===== src/rtl/wm_pkg.sv =====
// Shared types for the washing-machine program sequencer: phase encoding and preset layout.
// Latency: n/a (types and a pure function only).
// Backpressure: n/a.
package wm_pkg;

    // Encoding is visible on the phase output and must stay stable for the panel logic.
    typedef enum logic [2:0] {
        IDLE  = 3'd0,
        WASH  = 3'd1,
        RINSE = 3'd2,
        SPIN  = 3'd3,
        DONE  = 3'd4
    } phase_t;

    // Preset layout at the default field width. The bank and sequencer rebuild the
    // same field order at their FIELD_W parameter.
    localparam int DEF_FIELD_W = 5;

    typedef struct packed {
        logic [DEF_FIELD_W-1:0] wash;
        logic [DEF_FIELD_W-1:0] rinse;
        logic [DEF_FIELD_W-1:0] spin;
        logic [DEF_FIELD_W-1:0] cloth;
    } wm_fields_t;

    // First phase after 'cur' whose duration is non-zero, in WASH -> RINSE -> SPIN order.
    // Zero-length phases are skipped here, so the sequencer never spends a cycle in them.
    function automatic phase_t next_phase(phase_t cur, logic wash_nz, logic rinse_nz, logic spin_nz);
        phase_t nxt;
        nxt = DONE;
        case (cur)
            IDLE: begin
                if (wash_nz)       nxt = WASH;
                else if (rinse_nz) nxt = RINSE;
                else if (spin_nz)  nxt = SPIN;
            end
            WASH: begin
                if (rinse_nz)      nxt = RINSE;
                else if (spin_nz)  nxt = SPIN;
            end
            RINSE: begin
                if (spin_nz)       nxt = SPIN;
            end
            default: nxt = DONE;
        endcase
        return nxt;
    endfunction

endpackage


===== src/rtl/wm_preset_bank.sv =====
// Preset storage: NUM_PRESETS entries of wash/rinse/spin/cloth, one write port, indexed readback.
// Latency: write lands on the clock edge; *_out is registered (1 cycle); cur_* is a combinational view.
// Backpressure: none; writes presented while busy=1 are dropped.
// Ports: clk, rst (async, active-high); wr_en/busy/preset_sel/*_in write side;
//        cur_* combinational contents of preset_sel (pre-write value); *_out registered readback.
module wm_preset_bank #(
    parameter int NUM_PRESETS = 4,
    parameter int FIELD_W     = 5,
    parameter int PS_W        = 2
) (
    input  logic               clk,
    input  logic               rst,
    input  logic               wr_en,
    input  logic               busy,
    input  logic [PS_W-1:0]    preset_sel,
    input  logic [FIELD_W-1:0] wash_in,
    input  logic [FIELD_W-1:0] rinse_in,
    input  logic [FIELD_W-1:0] spin_in,
    input  logic [FIELD_W-1:0] cloth_in,
    output logic [FIELD_W-1:0] cur_wash,
    output logic [FIELD_W-1:0] cur_rinse,
    output logic [FIELD_W-1:0] cur_spin,
    output logic [FIELD_W-1:0] cur_cloth,
    output logic [FIELD_W-1:0] wash_out,
    output logic [FIELD_W-1:0] rinse_out,
    output logic [FIELD_W-1:0] spin_out,
    output logic [FIELD_W-1:0] cloth_out
);

    typedef struct packed {
        logic [FIELD_W-1:0] wash;
        logic [FIELD_W-1:0] rinse;
        logic [FIELD_W-1:0] spin;
        logic [FIELD_W-1:0] cloth;
    } fields_t;

    fields_t mem [NUM_PRESETS];
    fields_t cur;
    fields_t rd_q;
    logic    sel_ok;

    // Out-of-range indices (non power-of-two NUM_PRESETS) read as zero and never write.
    assign sel_ok = 32'(preset_sel) < 32'(NUM_PRESETS);

    always_comb begin
        cur = '0;
        if (sel_ok) cur = mem[preset_sel];
    end

    always_ff @(posedge clk or posedge rst) begin
        if (rst) begin
            for (int i = 0; i < NUM_PRESETS; i++) mem[i] <= '0;
            rd_q <= '0;
        end else begin
            if (wr_en && !busy && sel_ok)
                mem[preset_sel] <= '{wash: wash_in, rinse: rinse_in, spin: spin_in, cloth: cloth_in};
            rd_q <= cur;
        end
    end

    assign cur_wash  = cur.wash;
    assign cur_rinse = cur.rinse;
    assign cur_spin  = cur.spin;
    assign cur_cloth = cur.cloth;

    assign wash_out  = rd_q.wash;
    assign rinse_out = rd_q.rinse;
    assign spin_out  = rd_q.spin;
    assign cloth_out = rd_q.cloth;

endmodule


===== src/rtl/wm_program_sequencer.sv =====
// Preset bank plus WASH -> RINSE -> SPIN sequencer with per-phase timed countdown.
// Latency: start to first phase 1 cycle; each phase lasts field*TICKS_PER_UNIT cycles; DONE 1 cycle.
// Backpressure: none; start and writes are ignored while busy, abort always wins.
// Ports: clk, rst (async, active-high); wr_en/preset_sel/*_in preset writes; start/abort/pause control;
//        *_out registered readback of preset_sel; phase/remaining/busy status; motor_on/valve_on/drain_on
//        actuators; done and err single-cycle pulses.
// Build option: define WM_PAUSE_EN to make pause freeze the running program (otherwise pause is ignored).
module wm_program_sequencer
    import wm_pkg::*;
#(
    parameter int NUM_PRESETS    = 4,
    parameter int FIELD_W        = 5,
    parameter int TICKS_PER_UNIT = 8,
    parameter int MAX_LOAD       = 20,
    localparam int PS_W          = $clog2(NUM_PRESETS)
) (
    input  logic               clk,
    input  logic               rst,
    input  logic               wr_en,
    input  logic [PS_W-1:0]    preset_sel,
    input  logic [FIELD_W-1:0] wash_in,
    input  logic [FIELD_W-1:0] rinse_in,
    input  logic [FIELD_W-1:0] spin_in,
    input  logic [FIELD_W-1:0] cloth_in,
    input  logic               start,
    input  logic               abort,
    input  logic               pause,
    output logic [FIELD_W-1:0] wash_out,
    output logic [FIELD_W-1:0] rinse_out,
    output logic [FIELD_W-1:0] spin_out,
    output logic [FIELD_W-1:0] cloth_out,
    output logic [2:0]         phase,
    output logic [FIELD_W-1:0] remaining,
    output logic               busy,
    output logic               motor_on,
    output logic               valve_on,
    output logic               drain_on,
    output logic               done,
    output logic               err
);

    localparam int PW = (TICKS_PER_UNIT > 1) ? $clog2(TICKS_PER_UNIT) : 1;
    localparam logic [PW-1:0] PRESC_LAST = PW'(TICKS_PER_UNIT - 1);

    phase_t             state;
    phase_t             start_phase;
    phase_t             step_phase;
    logic [FIELD_W-1:0] cur_wash, cur_rinse, cur_spin, cur_cloth;
    logic [FIELD_W-1:0] work_rinse, work_spin;
    logic [PW-1:0]      presc;
    logic               in_phase;
    logic               hold;
    logic               cloth_bad;

    function automatic logic [FIELD_W-1:0] field_for(phase_t p, logic [FIELD_W-1:0] w,
                                                     logic [FIELD_W-1:0] r, logic [FIELD_W-1:0] s);
        case (p)
            WASH:    return w;
            RINSE:   return r;
            SPIN:    return s;
            default: return '0;
        endcase
    endfunction

    wm_preset_bank #(
        .NUM_PRESETS (NUM_PRESETS),
        .FIELD_W     (FIELD_W),
        .PS_W        (PS_W)
    ) u_bank (
        .clk        (clk),
        .rst        (rst),
        .wr_en      (wr_en),
        .busy       (busy),
        .preset_sel (preset_sel),
        .wash_in    (wash_in),
        .rinse_in   (rinse_in),
        .spin_in    (spin_in),
        .cloth_in   (cloth_in),
        .cur_wash   (cur_wash),
        .cur_rinse  (cur_rinse),
        .cur_spin   (cur_spin),
        .cur_cloth  (cur_cloth),
        .wash_out   (wash_out),
        .rinse_out  (rinse_out),
        .spin_out   (spin_out),
        .cloth_out  (cloth_out)
    );

    assign in_phase = (state == WASH) || (state == RINSE) || (state == SPIN);

`ifdef WM_PAUSE_EN
    assign hold = pause && in_phase;
`else
    logic pause_unused;
    assign pause_unused = pause;
    assign hold = 1'b0;
`endif

    // cur_* is the stored value before any same-cycle write, so start+wr_en runs the old program.
    assign cloth_bad   = (cur_cloth == '0) || (32'(cur_cloth) > 32'(MAX_LOAD));
    assign start_phase = next_phase(IDLE, cur_wash != '0, cur_rinse != '0, cur_spin != '0);
    assign step_phase  = next_phase(state, 1'b0, work_rinse != '0, work_spin != '0);

    always_ff @(posedge clk or posedge rst) begin
        if (rst) begin
            state      <= IDLE;
            remaining  <= '0;
            presc      <= '0;
            work_rinse <= '0;
            work_spin  <= '0;
            err        <= 1'b0;
        end else begin
            err <= 1'b0;
            if (abort) begin
                // Also masks a same-cycle start in IDLE: no run, no err.
                state     <= IDLE;
                remaining <= '0;
                presc     <= '0;
            end else begin
                case (state)
                    IDLE: begin
                        if (start) begin
                            if (cloth_bad) begin
                                err <= 1'b1;
                            end else begin
                                // WASH is entered straight from the bank; only later phases need a copy.
                                work_rinse <= cur_rinse;
                                work_spin  <= cur_spin;
                                state      <= start_phase;
                                remaining  <= field_for(start_phase, cur_wash, cur_rinse, cur_spin);
                                presc      <= '0;
                            end
                        end
                    end
                    WASH, RINSE, SPIN: begin
                        if (!hold) begin
                            if (presc == PRESC_LAST) begin
                                presc <= '0;
                                if (remaining == FIELD_W'(1)) begin
                                    state     <= step_phase;
                                    remaining <= field_for(step_phase, '0, work_rinse, work_spin);
                                end else begin
                                    remaining <= remaining - FIELD_W'(1);
                                end
                            end else begin
                                presc <= presc + PW'(1);
                            end
                        end
                    end
                    default: begin
                        state     <= IDLE;
                        remaining <= '0;
                        presc     <= '0;
                    end
                endcase
            end
        end
    end

    assign phase    = state;
    assign busy     = (state != IDLE);
    assign done     = (state == DONE);
    assign motor_on = in_phase && !hold;
    assign valve_on = ((state == WASH) || (state == RINSE)) && !hold;
    assign drain_on = (state == SPIN);

endmodule


===== config.mk =====
export PLATFORM = asap7
export DESIGN_NAME = wm_program_sequencer
export DESIGN_NICKNAME = d
export VERILOG_FILES = /design/src/rtl/wm_pkg.sv /design/src/rtl/wm_preset_bank.sv /design/src/rtl/wm_program_sequencer.sv
export SDC_FILE = /design/constraint.sdc
export NUM_CORES = 1
export LEC_CHECK = 0
export ABC_AREA = 1
export ABC_CLOCK_PERIOD_IN_PS = 410
export BUFFER_PORTS_ARGS = -buffer_cell BUFx3_ASAP7_75t_R
export CORE_MARGIN = 2
export CORE_UTILIZATION = 61
export CORNER = TC
export DETAILED_ROUTE_END_ITERATION = 10
export GPL_TIMING_DRIVEN = 0
export PLACE_DENSITY = 0.82
export SYNTH_ARGS = -nofsm -noshare
export SYNTH_HDL_FRONTEND = slang
export SYNTH_HIERARCHICAL = 1
export SYNTH_MINIMUM_KEEP_SIZE = 0
export SYNTH_SLANG_ARGS = --single-unit
export TNS_END_PERCENT = 10

===== constraint.sdc =====
# times in ps, capacitances in fF
create_clock -name clk -period 410 [get_ports clk]
set_input_delay 0 -clock clk [delete_from_list [all_inputs] [get_ports clk]]
set_output_delay 0 -clock clk [all_outputs]
set_load 0.5 [all_outputs]

* Yosys cells after proc, flatten, opt, wreduce, memory -nomap -nowiden
Cells that the tools add are included.
Cells by class: add/sub/neg operators 2, equality and inequality tests 15, $lt $le $gt $ge 3, multiplexer cells 35, bitwise gates (word level) 3, reductions and logical operators 20
Operators by type and width (number):
- bitwise mux 80 bit | 1
- two-way mux 20 bit | 3
- two-way mux 3 bit | 14
- binary-select mux 20 bit (select 2 bit) | 1
- demux 20 bit (select 2 bit) | 1
- two-way mux 5 bit | 5
- nonzero test 5 bit | 5
- case mux 5 bit (2 select lines) | 2
- == test 3 x 2 -> 1 bit, second input constant | 6
- case mux 3 bit (2 select lines) | 3
- case mux 5 bit (3 select lines) | 1
- != test 3 bit, second input constant | 4
- AND reduction 4 bit | 2
- == test 3 x 1 -> 1 bit, second input constant | 2
- == test 3 bit, second input constant | 2
- == test 5 x 1 -> 1 bit, second input constant | 1
- greater-than comparator 5 bit, second input constant | 1
- zero test 5 bit | 1
- subtractor 5 x 1 -> 5 bit, second input constant | 1
- two-way mux 1 bit | 4
- adder 3 x 1 -> 3 bit, second input constant | 1
- greater-or-equal comparator 3 bit, second input constant | 1
- zero test 3 bit | 1
- logical OR 1 bit | 3
- other kinds (10) | 12
Word-level totals: logic and storage cells 104, output and inout port bits 34, bits in registers 122

* Longest topological paths before layout
Gate-level depths: netlist (run 1).
word-level depth 14, depth in mapped cells 14, mapped depth without buffers 12

* By module
The synthesis (run 1) kept the hierarchy.
By module, submodules not included:
- wm_preset_bank | times used 1, area each 90.833 sq um, cells an instance 643
- wm_program_sequencer | times used 1, area each 25.238 sq um, cells an instance 204

* Least setup slack after synthesis (run 1)
No wires, ideal clock.
path kind in2reg, start in preset_sel[0], end reg remaining[0], path slack 110.2 ps, setup time 27.1 ps, path buffers 2, stages 14, data arrival time 272.7 ps, required time 382.9 ps, path through BUFx6f > INVx3 > BUFx3 > NOR2x1 > OAI21x1 > NAND2x1 > NOR2x1 > NAND2x1 > NAND2x1 > OAI21x1 > AOI21x1 > INVx1 > NAND2x1 > OAI21x1
RTL lines:
- from (decl) | RTL line wm_program_sequencer.sv:20 | input logic [PS_W-1:0] preset_sel,
- NOT 2 -> 3 bit (implied by the code) (*) | RTL line wm_preset_bank.sv:47 | if (sel_ok) cur = mem[preset_sel];
- binary-select mux 20 bit (select 2 bit) (*) | RTL line wm_preset_bank.sv:47
- two-way mux 20 bit (implied by the code) (*) (2 in series) | RTL line wm_preset_bank.sv:47
- via cur_cloth[3] | RTL line wm_program_sequencer.sv:48 | logic [FIELD_W-1:0] cur_wash, cur_rinse, cur_spin, cur_cloth;
- greater-than comparator 5 bit / zero test 5 bit (equally long branches) | RTL line wm_program_sequencer.sv:100 | assign cloth_bad = (cur_cloth == '0) || (32'(cur_cloth) > 32'(MAX_LOAD));
- logical OR 1 bit (*) | RTL line wm_program_sequencer.sv:100
- != test 3 bit (no source line) (*)
- AND reduction 3 bit (no source line) (*)
- to (signal assigned) | RTL line wm_program_sequencer.sv:130 | remaining <= field_for(start_phase, cur_wash, cur_rinse, cur_spin);
- to (signal assigned) | RTL line wm_program_sequencer.sv:141 | remaining <= field_for(step_phase, '0, work_rinse, work_spin);
- to (signal assigned) | RTL line wm_program_sequencer.sv:143 | remaining <= remaining - FIELD_W'(1);
- to (decl) | RTL line wm_program_sequencer.sv:33 | output logic [FIELD_W-1:0] remaining,
Mark *: on every way through the listed nets, which the timed path passes. The rest lies on a longest branch. The select of a mux whose other input is x is not followed. A chain may end at the register's enable or synchronous reset.

* Final worst setup path (run 1)
start reg state[2], in the netlist phase[2], end reg u_bank/mem[51] (netlist bit)
On the way: cells in the longest elaborated chain, start to end 3
RTL lines:
- from (decl) | RTL line wm_program_sequencer.sv:45 | phase_t state;
- from (signal assigned) | RTL line wm_program_sequencer.sv:129 | state <= start_phase;
- from (signal assigned) | RTL line wm_program_sequencer.sv:140 | state <= step_phase;
- nonzero test 3 bit | RTL line wm_program_sequencer.sv:161 | assign busy = (state != IDLE);
- zero test 1 bit | RTL line wm_preset_bank.sv:55 | if (wr_en && !busy && sel_ok)
- logical AND 1 bit | RTL line wm_preset_bank.sv:55
- to (signal, indexed assignment) | RTL line wm_preset_bank.sv:56 | mem[preset_sel] <= '{wash: wash_in, rinse: rinse_in, spin: spin_in, cloth: cloth_in};
- to (decl) | RTL line wm_preset_bank.sv:37 | fields_t mem [NUM_PRESETS];
Every way passes these cells.

==> results.py, run 1 <==
metrics = {
    "detailed_routing": {
        "drc": 0,
        "wl_per_cell_um": 1.856,
        "dr.pass1.iters": 3,
        "dr_wl_m4_um": 280,
        "wirelength_mm": 2.426,
        "via_count": 8206,
        "drtIter0Drc": 102,
        "ant_nets": 0,
        "wl_m3_mm": 1.294,
        "avgViaCountPerCell": 6.279,
        "wl_m2_um": 796,
    },
    "sta": {
        "setup_ws_ps": 48.27,
        "max_freq_mhz": 2764,
        "rsz0062_at_grt": "no",
        "tightest_slew_ps": 187.9,
        "timing.final.max_slew_violations": 0,
        "skew_ps": 5.665,
        "final-hold-violation-count": 0,
        "setup_tns_ps": 0,
        "slew_headroom_pct": 41.29,
        "finalHoldWorstSlack_ps": 5.669,
        "setup_viol_count_final": 0,
        "min_period_ps": 361.7,
        "layout_worst_path_cycle_share_pct": 88.23,
    },
    "power": {
        "ir_drop_v": 0.004794,
        "p_leak_uw": 0.09823,
        "power.density_nw_per_um2": 14500,
    },
    "yosys": {
        "ys.flop_type": "DFFASRHQNx1",
        "synth_area_um2": 116.1,
        "synth-seq-area-share_pct": 39.84,
        "yosysWarnings": 33,
        "synth.distinct_cells": 31,
        "synth_seq_cells": 122,
        "ys_async_sr_fraction_pct": 100.0,
        "syn-instance-count": 847,
        "syn_avg_cell_area_um2": 0.1370,
    },
    "placed_design": {
        "placed_area_um2": 130.1,
        "gp_congestion": 0.5677,
        "hpwl_mm": 1.709,
        "port_buffers": 58,
        "place_ws_ps": 69.01,
        "place_inst": 1127,
    },
    "clock_tree": {
        "cts_buffers": 17,
        "cts_resized": 0,
        "cts_buffer_depth": 2,
        "htree_levels": 4,
        "cts_hold_buf": 148,
        "tritoncts": "done",
        "cts_root_buf": "BUFx4",
        "clkTransAtPathRegs_ps": 14,
        "postCtsSetupRepairBufs": 0,
        "clk_latency_ps": 84,
        "clock-sinks": 122,
    },
    "cells_and_area": {
        "area_delta_synth_final_pct": 25.81,
        "drive_above_1_share_pct": 26.76,
        "final_cell_mix": "BUFx2, OAI21x1, INVx1",
        "final_area_um2": 146.0,
        "n_antenna_cell": 0,
        "fin_cells": 1307,
        "final_common_cell": "BUFx2",
        "num-nets-final": 1222,
    },
    "critical_path": {
        "crit_type": "reg -> reg",
        "cp-start-kind": "flop",
        "worst_ep_arrival_time_ps": 427,
        "cp-end-kind": "flop",
        "reg2reg_from": "phase[2]",
        "cp.required_ps": 475,
        "rrSetupSlack_ps": 48,
        "timing.rr.end": "u_bank/mem[51]",
        "reg2reg_depth": 10,
        "worstPathMaxFanout": 10,
    },
    "hold_path": {
        "holdCritPathClass": "in -> reg",
        "worstHoldEndpoint": "u_bank/mem[30]",
        "holdPathStages": 6,
        "min_from": "rinse_in[0]",
    },
    "floorplanning": {
        "core-area_um2": 185.2,
        "die_w_um": 17.79,
        "initial_core_util_pct": 62.68,
        "rows": 50,
        "dieArea_um2": 316.6,
        "boundaryPins": 62,
        "dieHeight_um": 17.79,
    },
    "flow_run": {
        "cap_violations": 0,
    },
    "global_route": {
        "grt_first_pass_wirelength_mm": 3.979,
        "grt_max_degree": 41,
        "busiest_layer": "M3",
        "grt.m2_usage_pct": 20.80,
        "use_m3_pct": 20.99,
        "grt_usage_pct": 9.585,
        "overflow": 0,
        "use_m4_pct": 2.244,
        "grt_pass1_vias": 7966,
    },
    "status": {
        "status": "complete, no violations",
    },
}
## metal layers
metal | part of all wire [%] | vias to the layer above
M4 | 12 | 52
M2 | 33 | 4423
M7 | 0 | -
M6 | 0.21 | 0
M5 | 2.0 | 2
M3 | 53 | 513
M1 | - | 3216
## cells in the mapped netlist (9+ instances only)
master         n  share of area (%)
BUFx3         17                1.3
OAI21x1      136                 14
BUFx2         18                1.1
DFFASRHQNx1  122                 40
NOR2x1       113                8.5
AOI21x1       22                2.2
NAND2x1      119                9.0
INVx1        135                5.1
BUFx6f        10                1.3
AO21x1        14                1.1
AND3x1         9               0.68
NAND3x1       86                 12
## kinds of logic (layout without fill, tap and decap cells)
logic type | after synthesis | in the layout | synth area share [%]
other cells | 2 | 122 | 0.07537
buf+inv | 194 | 434 | 10.10
compound gates | 180 | 180 | 17.69
simple gates | 344 | 344 | 31.60
xor+xnor | 5 | 5 | 0.6909
flops | 122 | 122 | 39.84
## per-stage QoR
step	power, uW	utilization [%]
floorplan	1495	-
detailed placement	1662	70.26
global placement	1648	69.83
finish	2118	78.87
global route	2198	78.87
CTS	2115	78.87
## critical path: stages, from the launching register on
cell,delay (ps)
DFFASRHQNx1,55
BUFx2,32
AND3x1,23
INVx1,51
INVx1,31
NAND2x2,29
BUFx2,50
OAI21x1,15
BUFx2,22
NAND2x1,11
BUFx2,18
## where the power goes
part	switching (uW)	total, uW	internal [uW]
combinational	612	1060	445
clock	149	378	229
sequential	117	683	566
## flip-flops by register name, indices dropped and copies added, names as in the netlist
name,flops
u_bank/cloth_out,5
u_bank/spin_out,5
phase,3
remaining,5
u_bank/mem,80
work_spin,5
work_rinse,5
presc,3
u_bank/wash_out,5
u_bank/rinse_out,5
err,1
## final cells by class
type,instances,area (um^2)
fillers,827,39.13
inverters,140,6.313
clock inverters,8,0.6998
tie cells,122,5.336
plain buffers,54,5.438
clock buffers,24,4.447
multi-input cells,529,58.01
well taps,100,2.916
repair buffers,208,16.62
flip-flops and latches,122,46.25
## how the worst max path moves through the flow
stage | start | end | slack [ps] | depth (start not counted)
final | phase[2] | u_bank/mem[51] | 48 | 10
after global placement | rst | u_bank/mem[71] | 47 | 2
after CTS | phase[2] | u_bank/mem[51] | 53 | 10
after detailed placement | preset_sel[0] | remaining[1] | 69 | 14
after floorplan | preset_sel[0] | remaining[0] | 110 | 14
after global routing | phase[2] | u_bank/mem[51] | 39 | 10
Power figures use the tool's default switching activity.
==> inputs of run 2 (changes only) <==
- ABC_AREA: 1 -> unset
- CORE_UTILIZATION: 61 -> 60
- SYNTH_HIERARCHICAL: 1 -> unset
- SYNTH_MINIMUM_KEEP_SIZE: 0 -> unset
- TNS_END_PERCENT: 10 -> unset
==> run 2 against run 1 <==
Net effect:
- combinational power fell by 32%
- maximum frequency fell by 2.7%
- utilization rose by 2.1 points
- total power fell by 14%
- global-route usage rose by 0.54 points
- final area fell by 16%
- clock skew rose by 0.85 ps
- setup slack got worse by 10 ps
- cell count fell by 18%
- area after synthesis fell by 19%
- critical endpoint is now u_bank.mem[0]
==> results.py, run 2 <==
metrics = {
    "cells_and_area": {
        "final_common_cell": "BUFx2",
        "drive_above_1_share_pct": 42.02,
        "final_util_pct": 80.93,
        "final_area_um2": 122.1,
        "n_antenna_cell": 0,
        "largest_register_ffs": 80,
        "final_cell_mix": "BUFx2, DFFASRHQNx1, TIEHIx1",
        "regMostFlops": "u_bank.mem",
        "fin_cells": 1068,
        "num-nets-final": 993,
        "area_delta_synth_final_pct": 30.53,
    },
    "yosys": {
        "ys.flop_type": "DFFASRHQNx1",
        "yosysWarnings": 1,
        "synth-seq-area-share_pct": 49.43,
        "synth_commonest_cells": "DFFASRHQNx1, NAND2x1, OA21x2",
        "syn_avg_cell_area_um2": 0.1466,
        "synth.top_cell.area_share_pct": 49.43,
        "synth.distinct_cells": 39,
        "synth_area_leader_cell": "DFFASRHQNx1",
        "ys_async_sr_fraction_pct": 100.0,
        "synth_seq_cells": 122,
        "synth_area_um2": 93.56,
        "syn-instance-count": 638,
        "synthTopCellsByArea": "DFFASRHQNx1, NAND2x1, OA21x2",
        "synth_most_common_cell": "DFFASRHQNx1",
    },
    "placed_design": {
        "port_buffers": 59,
        "hpwl_mm": 1.487,
        "place_inst": 911,
        "place_ws_ps": 70.79,
        "gp_congestion": 0.5850,
        "placed_area_um2": 107.7,
    },
    "sta": {
        "layout_worst_path_cycle_share_pct": 90.66,
        "setup_ws_ps": 38.29,
        "timing.final.max_slew_violations": 0,
        "min_period_ps": 371.7,
        "tightest_slew_ps": 97.67,
        "max_freq_mhz": 2690,
        "skew_ps": 6.511,
        "slew_headroom_pct": 69.48,
        "final-hold-violation-count": 0,
        "setup_viol_count_final": 0,
        "rsz0062_at_grt": "no",
    },
    "critical_path": {
        "cp-start-kind": "flop",
        "cp_slowest_cell": "BUFx2",
        "slowest_delay_ps": 60,
        "crit_type": "reg -> reg",
        "cp_common_cell": "BUFx2",
        "path_delay_family": "simple AND/OR/NAND/NOR gates",
        "worstPathMaxFanout": 10,
        "crit_buf_inv": 4,
        "worst_ep_arrival_time_ps": 437,
        "cp.required_ps": 475,
        "cp-end-kind": "flop",
        "crit_path_cell_trace": "BUFx2, AND3x1, AND3x1, NAND2x1, BUFx2, NOR2x1, BUFx2, AOI21x1, BUFx2",
    },
    "detailed_routing": {
        "dr_wl_m4_um": 292,
        "drc": 0,
        "drtIter0Drc": 139,
        "dr.pass1.iters": 4,
        "wl_m2_um": 663,
        "wl_per_cell_um": 2.052,
        "wirelength_mm": 2.192,
        "ant_nets": 0,
        "wl_m3_mm": 1.178,
        "via_count": 7299,
        "avgViaCountPerCell": 6.834,
    },
    "power": {
        "ir_drop_v": 0.004422,
        "power_frac_clock_pct": 21.3,
        "p_sw_share_pct": 31.70,
        "p_switching_uw": 574.9,
        "p_int_uw": 1239,
        "power.density_nw_per_um2": 14850,
        "p_total_uw": 1814,
        "p_leak_uw": 0.08855,
        "seq_power_share_pct": 38.9,
        "pwr-share-comb_pct": 39.8,
    },
    "global_route": {
        "grt_max_degree": 42,
        "grt_pass1_vias": 6862,
        "grt.m2_usage_pct": 20.80,
        "grt_first_pass_wirelength_mm": 3.470,
        "busiest_layer": "M3",
        "use_m4_pct": 3.067,
        "grt_usage_pct": 10.13,
        "use_m3_pct": 22.71,
        "overflow": 0,
    },
    "clock_tree": {
        "tritoncts": "done",
        "clk_latency_ps": 85,
        "clock-sinks": 122,
        "postCtsSetupRepairBufs": 0,
        "cts_buffers": 17,
        "cts_resized": 0,
        "cts_hold_buf": 125,
        "cts_buffer_depth": 2,
        "cts_root_buf": "BUFx4",
        "htree_levels": 4,
        "clkTransAtPathRegs_ps": 13,
    },
    "floorplanning": {
        "boundaryPins": 62,
        "rows": 45,
        "dieHeight_um": 16.49,
        "core-area_um2": 150.9,
        "dieArea_um2": 271.8,
        "die_w_um": 16.49,
        "initial_core_util_pct": 62.00,
    },
    "status": {
        "status": "complete, no violations",
    },
    "hold_path": {
        "holdCritPathClass": "in -> reg",
    },
    "flow_run": {
        "cap_violations": 0,
    },
}
[run 2: cell count changes after synthesis, moves of 29 or more]
cell and delta:
NOR2x1 -91, OAI21x1 -128, INVx1 -56, OA211x2 +29
NAND3x1 -86, OA21x2 +77
[run 2: cell type report]
| class | count | area, um^2 |
|---|---|---|
| multi-input cells | 392 | 39.76 |
| repair buffers | 187 | 15.35 |
| flip-flops and latches | 122 | 46.25 |
| clock inverters | 3 | 0.2624 |
| plain buffers | 42 | 3.922 |
| inverters | 81 | 3.616 |
| tie cells | 122 | 5.336 |
| clock buffers | 29 | 5.001 |
| well taps | 90 | 2.624 |
| fillers | 654 | 28.78 |
[run 2: final timing paths]
path | cells past startpoint | slack, ps | start | to
worst max-delay path | 9 | 38 | phase[1] | u_bank.mem[0]
min in group asynchronous | 7 | 10 | rst | u_bank.mem[50]
worst min register to register | 1 | 63 | work_rinse[4] | work_rinse[4]
worst min-delay path | 6 | 3 | abort | presc[0]
max in group asynchronous | 8 | 339 | rst | u_bank.mem[4]
worst max register to register | 9 | 38 | phase[1] | u_bank.mem[0]
[run 2: power groups by stage]
| stage | logic (uW) | registers [uW] | clock network [uW] |
|---|---|---|---|
| detailed placement | 658 | 710 | 0 |
| finish | 721 | 705 | 387 |
| CTS | 714 | 704 | 388 |
| floorplan | 539 | 697 | 0 |
| global route | 754 | 713 | 401 |
| global placement | 644 | 710 | 0 |
[run 2: worst register-to-register path, stage delays in order, from the launching register on]
cell and delay (ps):
DFFASRHQNx1 55, BUFx2 32, AND3x1 38, AND3x1 41, NAND2x1 53, BUFx2 60
NOR2x1 19, BUFx2 23, AOI21x1 12, BUFx2 20
[run 2: cell families (layout without fill, tap and decap cells)]
| logic type | Yosys count | after routing | synth area share [%] |
|---|---|---|---|
| buf+inv | 123 | 342 | 8.026 |
| flops | 122 | 122 | 49.43 |
| other cells | 1 | 122 | 0.04675 |
| simple gates | 189 | 189 | 18.19 |
| compound gates | 199 | 199 | 23.62 |
| xor+xnor | 4 | 4 | 0.6857 |
[run 2: stage by stage]
stage	TNS (ps)	hold slack (ps)
floorplan	0	5.867
global placement	-599.1	26.38
detailed placement	0	18.84
CTS	0	2.500
global route	0	3.540
finish	0	3.474
[run 2: per-layer routing]
layer / share of wire, % / vias to the layer above
M7: 0 / -
M6: 0 / 0
M5: 2.6 / 0
M4: 13 / 58
M3: 54 / 606
M2: 30 / 3978
M1: - / 2657
==> inputs of run 3 (changes only) <==
- ABC_AREA: unset -> 1
==> run 3 against run 2 <==
Net effect:
- wire length decreased by 3.2%
- setup slack improved by 1.1 ps
- largest cell class unchanged
- critical path type unchanged
- global-route usage decreased by 0.66 points
- die area is 2.5% higher
- area after synthesis increased by 3.3%
- maximum frequency rose by 0.30%
- non-clock buffer count decreased by 51
- via count is 1.7% lower
==> results.py, run 3 <==
metrics = {
    "critical_path": {
        "slowest_delay_ps": 69,
        "worstPathMaxFanout": 9,
        "crit_type": "reg -> reg",
        "cp-start-kind": "flop",
        "crit_path_cell_trace": "INVx1, AO21x1, BUFx2, NOR2x1, INVx1, AO21x1, OAI21x1, INVx3, NAND2x2, OAI21x1",
        "cp.required_ps": 472,
        "cp_slowest_cell": "DFFASRHQNx1",
        "worst_ep_arrival_time_ps": 433,
        "cp-end-kind": "flop",
    },
    "detailed_routing": {
        "wl_m2_um": 697,
        "via_count": 7177,
        "dr.pass1.iters": 4,
        "avgViaCountPerCell": 6.525,
        "ant_nets": 0,
        "dr_wl_m4_um": 215,
        "wl_per_cell_um": 1.928,
        "drc": 0,
        "wl_m3_mm": 1.161,
        "wirelength_mm": 2.121,
        "drtIter0Drc": 116,
    },
    "clock_tree": {
        "postCtsSetupRepairBufs": 0,
        "clock-sinks": 122,
        "tritoncts": "done",
        "htree_levels": 4,
        "cts_root_buf": "BUFx4",
        "clkTransAtPathRegs_ps": 14,
        "clk_latency_ps": 83,
        "cts_buffer_depth": 2,
        "cts_buffers": 17,
    },
    "power": {
        "p_int_uw": 1201,
        "p_total_uw": 1862,
        "p_switching_uw": 660.6,
        "p_leak_uw": 0.08324,
        "p_sw_share_pct": 35.48,
        "power.density_nw_per_um2": 15160,
        "power_frac_clock_pct": 21.5,
        "ir_drop_v": 0.004209,
        "seq_power_share_pct": 37.5,
        "pwr-share-comb_pct": 41.0,
    },
    "cells_and_area": {
        "final_util_pct": 78.24,
        "num-nets-final": 1023,
        "drive_above_1_share_pct": 27.58,
        "n_antenna_cell": 0,
        "largest_register_ffs": 80,
        "regMostFlops": "u_bank.mem",
        "final_area_um2": 122.8,
        "final_cell_mix": "DFFASRHQNx1, TIEHIx1, INVx1",
        "area_delta_synth_final_pct": 27.09,
    },
    "sta": {
        "skew_ps": 5.227,
        "slew_headroom_pct": 66.66,
        "max_freq_mhz": 2698,
        "min_period_ps": 370.6,
        "rsz0062_at_grt": "no",
        "finalHoldWorstSlack_ps": 2.446,
        "layout_worst_path_cycle_share_pct": 90.39,
        "final-hold-violation-count": 0,
        "setup_viol_count_final": 0,
        "timing.final.max_slew_violations": 0,
        "tightest_slew_ps": 106.7,
    },
    "yosys": {
        "syn_avg_cell_area_um2": 0.1371,
        "synthTopCellsByArea": "DFFASRHQNx1, NOR2x1, NAND2x1",
        "synth.distinct_cells": 29,
        "synth_most_common_cell": "DFFASRHQNx1",
        "synth_area_um2": 96.62,
        "synth_commonest_cells": "DFFASRHQNx1, INVx1, NOR2x1",
        "ys_async_sr_fraction_pct": 100.0,
        "yosysWarnings": 1,
        "syn-instance-count": 705,
        "synth.top_cell.area_share_pct": 47.86,
        "ys.flop_type": "DFFASRHQNx1",
        "synth_area_leader_cell": "DFFASRHQNx1",
        "synth_seq_cells": 122,
        "synth-seq-area-share_pct": 47.86,
    },
    "placed_design": {
        "placed_area_um2": 110.9,
        "port_buffers": 59,
        "hpwl_mm": 1.508,
        "gp_congestion": 0.5859,
    },
    "floorplanning": {
        "dieArea_um2": 278.6,
        "boundaryPins": 62,
        "die_w_um": 16.69,
        "rows": 46,
        "dieHeight_um": 16.69,
        "core-area_um2": 156.9,
        "initial_core_util_pct": 61.57,
    },
    "global_route": {
        "overflow": 0,
        "grt_usage_pct": 9.468,
        "grt_max_degree": 46,
        "grt_first_pass_wirelength_mm": 3.448,
        "grt_pass1_vias": 6822,
    },
    "status": {
        "status": "complete, no violations",
    },
    "flow_run": {
        "cap_violations": 0,
    },
    "hold_path": {
        "holdCritPathClass": "in -> reg",
    },
}
-- run 3: cell types whose count changed after synthesis, sizes merged, moves of 14 or more --
cell,before,now
BUF,42,28
AO21,35,58
INV,81,125
OAI21,8,32
OA211,30,0
OA21,83,43
NOR2,22,114
-- run 3: worst paths after layout --
check,startpoint,end,slack [ps],cells after the start
worst min-delay path,start,err,2,6
max in group asynchronous,rst,u_bank.mem[22],339,8
min in group asynchronous,rst,u_bank.spin_out[2],9,7
worst min register to register,u_bank.mem[54],u_bank.mem[54],71,2
worst max register to register,phase[2],remaining[1],39,10
worst max-delay path,phase[2],remaining[1],39,10
-- run 3: power groups by stage --
stage                     sequential [uW]  combinational, uW  clock (uW)
final                                 698                764         400
after global routing                  708                802         413
after CTS                             698                760         401
after detailed placement              704                726           0
after global placement                703                709           0
after floorplan                       692                597           0
-- run 3: final cells by class --
| cell class | instances | area, um^2 |
|---|---|---|
| multi-input combinational | 429 | 42.35 |
| buffer | 28 | 2.362 |
| sequential | 122 | 46.25 |
| clock buffer | 29 | 5.278 |
| clock inverter | 3 | 0.2333 |
| tap | 92 | 2.683 |
| inverter | 125 | 5.642 |
| tie | 122 | 5.336 |
| timing repair buffer | 150 | 12.66 |
| fill | 759 | 34.15 |
-- run 3: cells by family after synthesis --
family / synth area share (%)
compound gates: 20.42
xor+xnor: 0.6640
buf+inv: 8.254
flops: 47.86
other cells: 0.04527
simple gates: 22.76
-- run 3: what timing repair did --
item / CTS / global route
hold buffers: 88 / 0
hold endpoints to repair: 203 / 0
gates resized for setup: 0 / 0
setup endpoints to repair: 0 / 0
-- run 3: per-stage QoR --
| step | setup slack, ps | setup TNS [ps] | cells |
|---|---|---|---|
| 2_1_floorplan | 82.46 | 0 | 826 |
| 3_3_place_gp | -8.869 | -438.3 | 977 |
| 3_5_place_dp | 45.82 | 0 | 980 |
| 4_1_cts | 48.33 | 0 | 1100 |
| 5_1_grt | 31.67 | 0 | 1100 |
| 6_report | 39.40 | 0 | 1100 |
-- run 3: routing by layer --
layer	vias to the layer above	part of all wire [%]	track usage [%]
M5	0	2.2	2.097
M2	3972	33	19.98
M4	53	10	2.534
M7	-	0	0
M1	2655	-	-
M3	497	55	21.09
M6	0	0	0
-- run 3: critical path, delay by kind of cell, from the launching register on --
family | cells | cell delay (ps)
buf+inv | 4 | 118
flops | 1 | 69
simple gates | 2 | 53
compound gates | 4 | 105
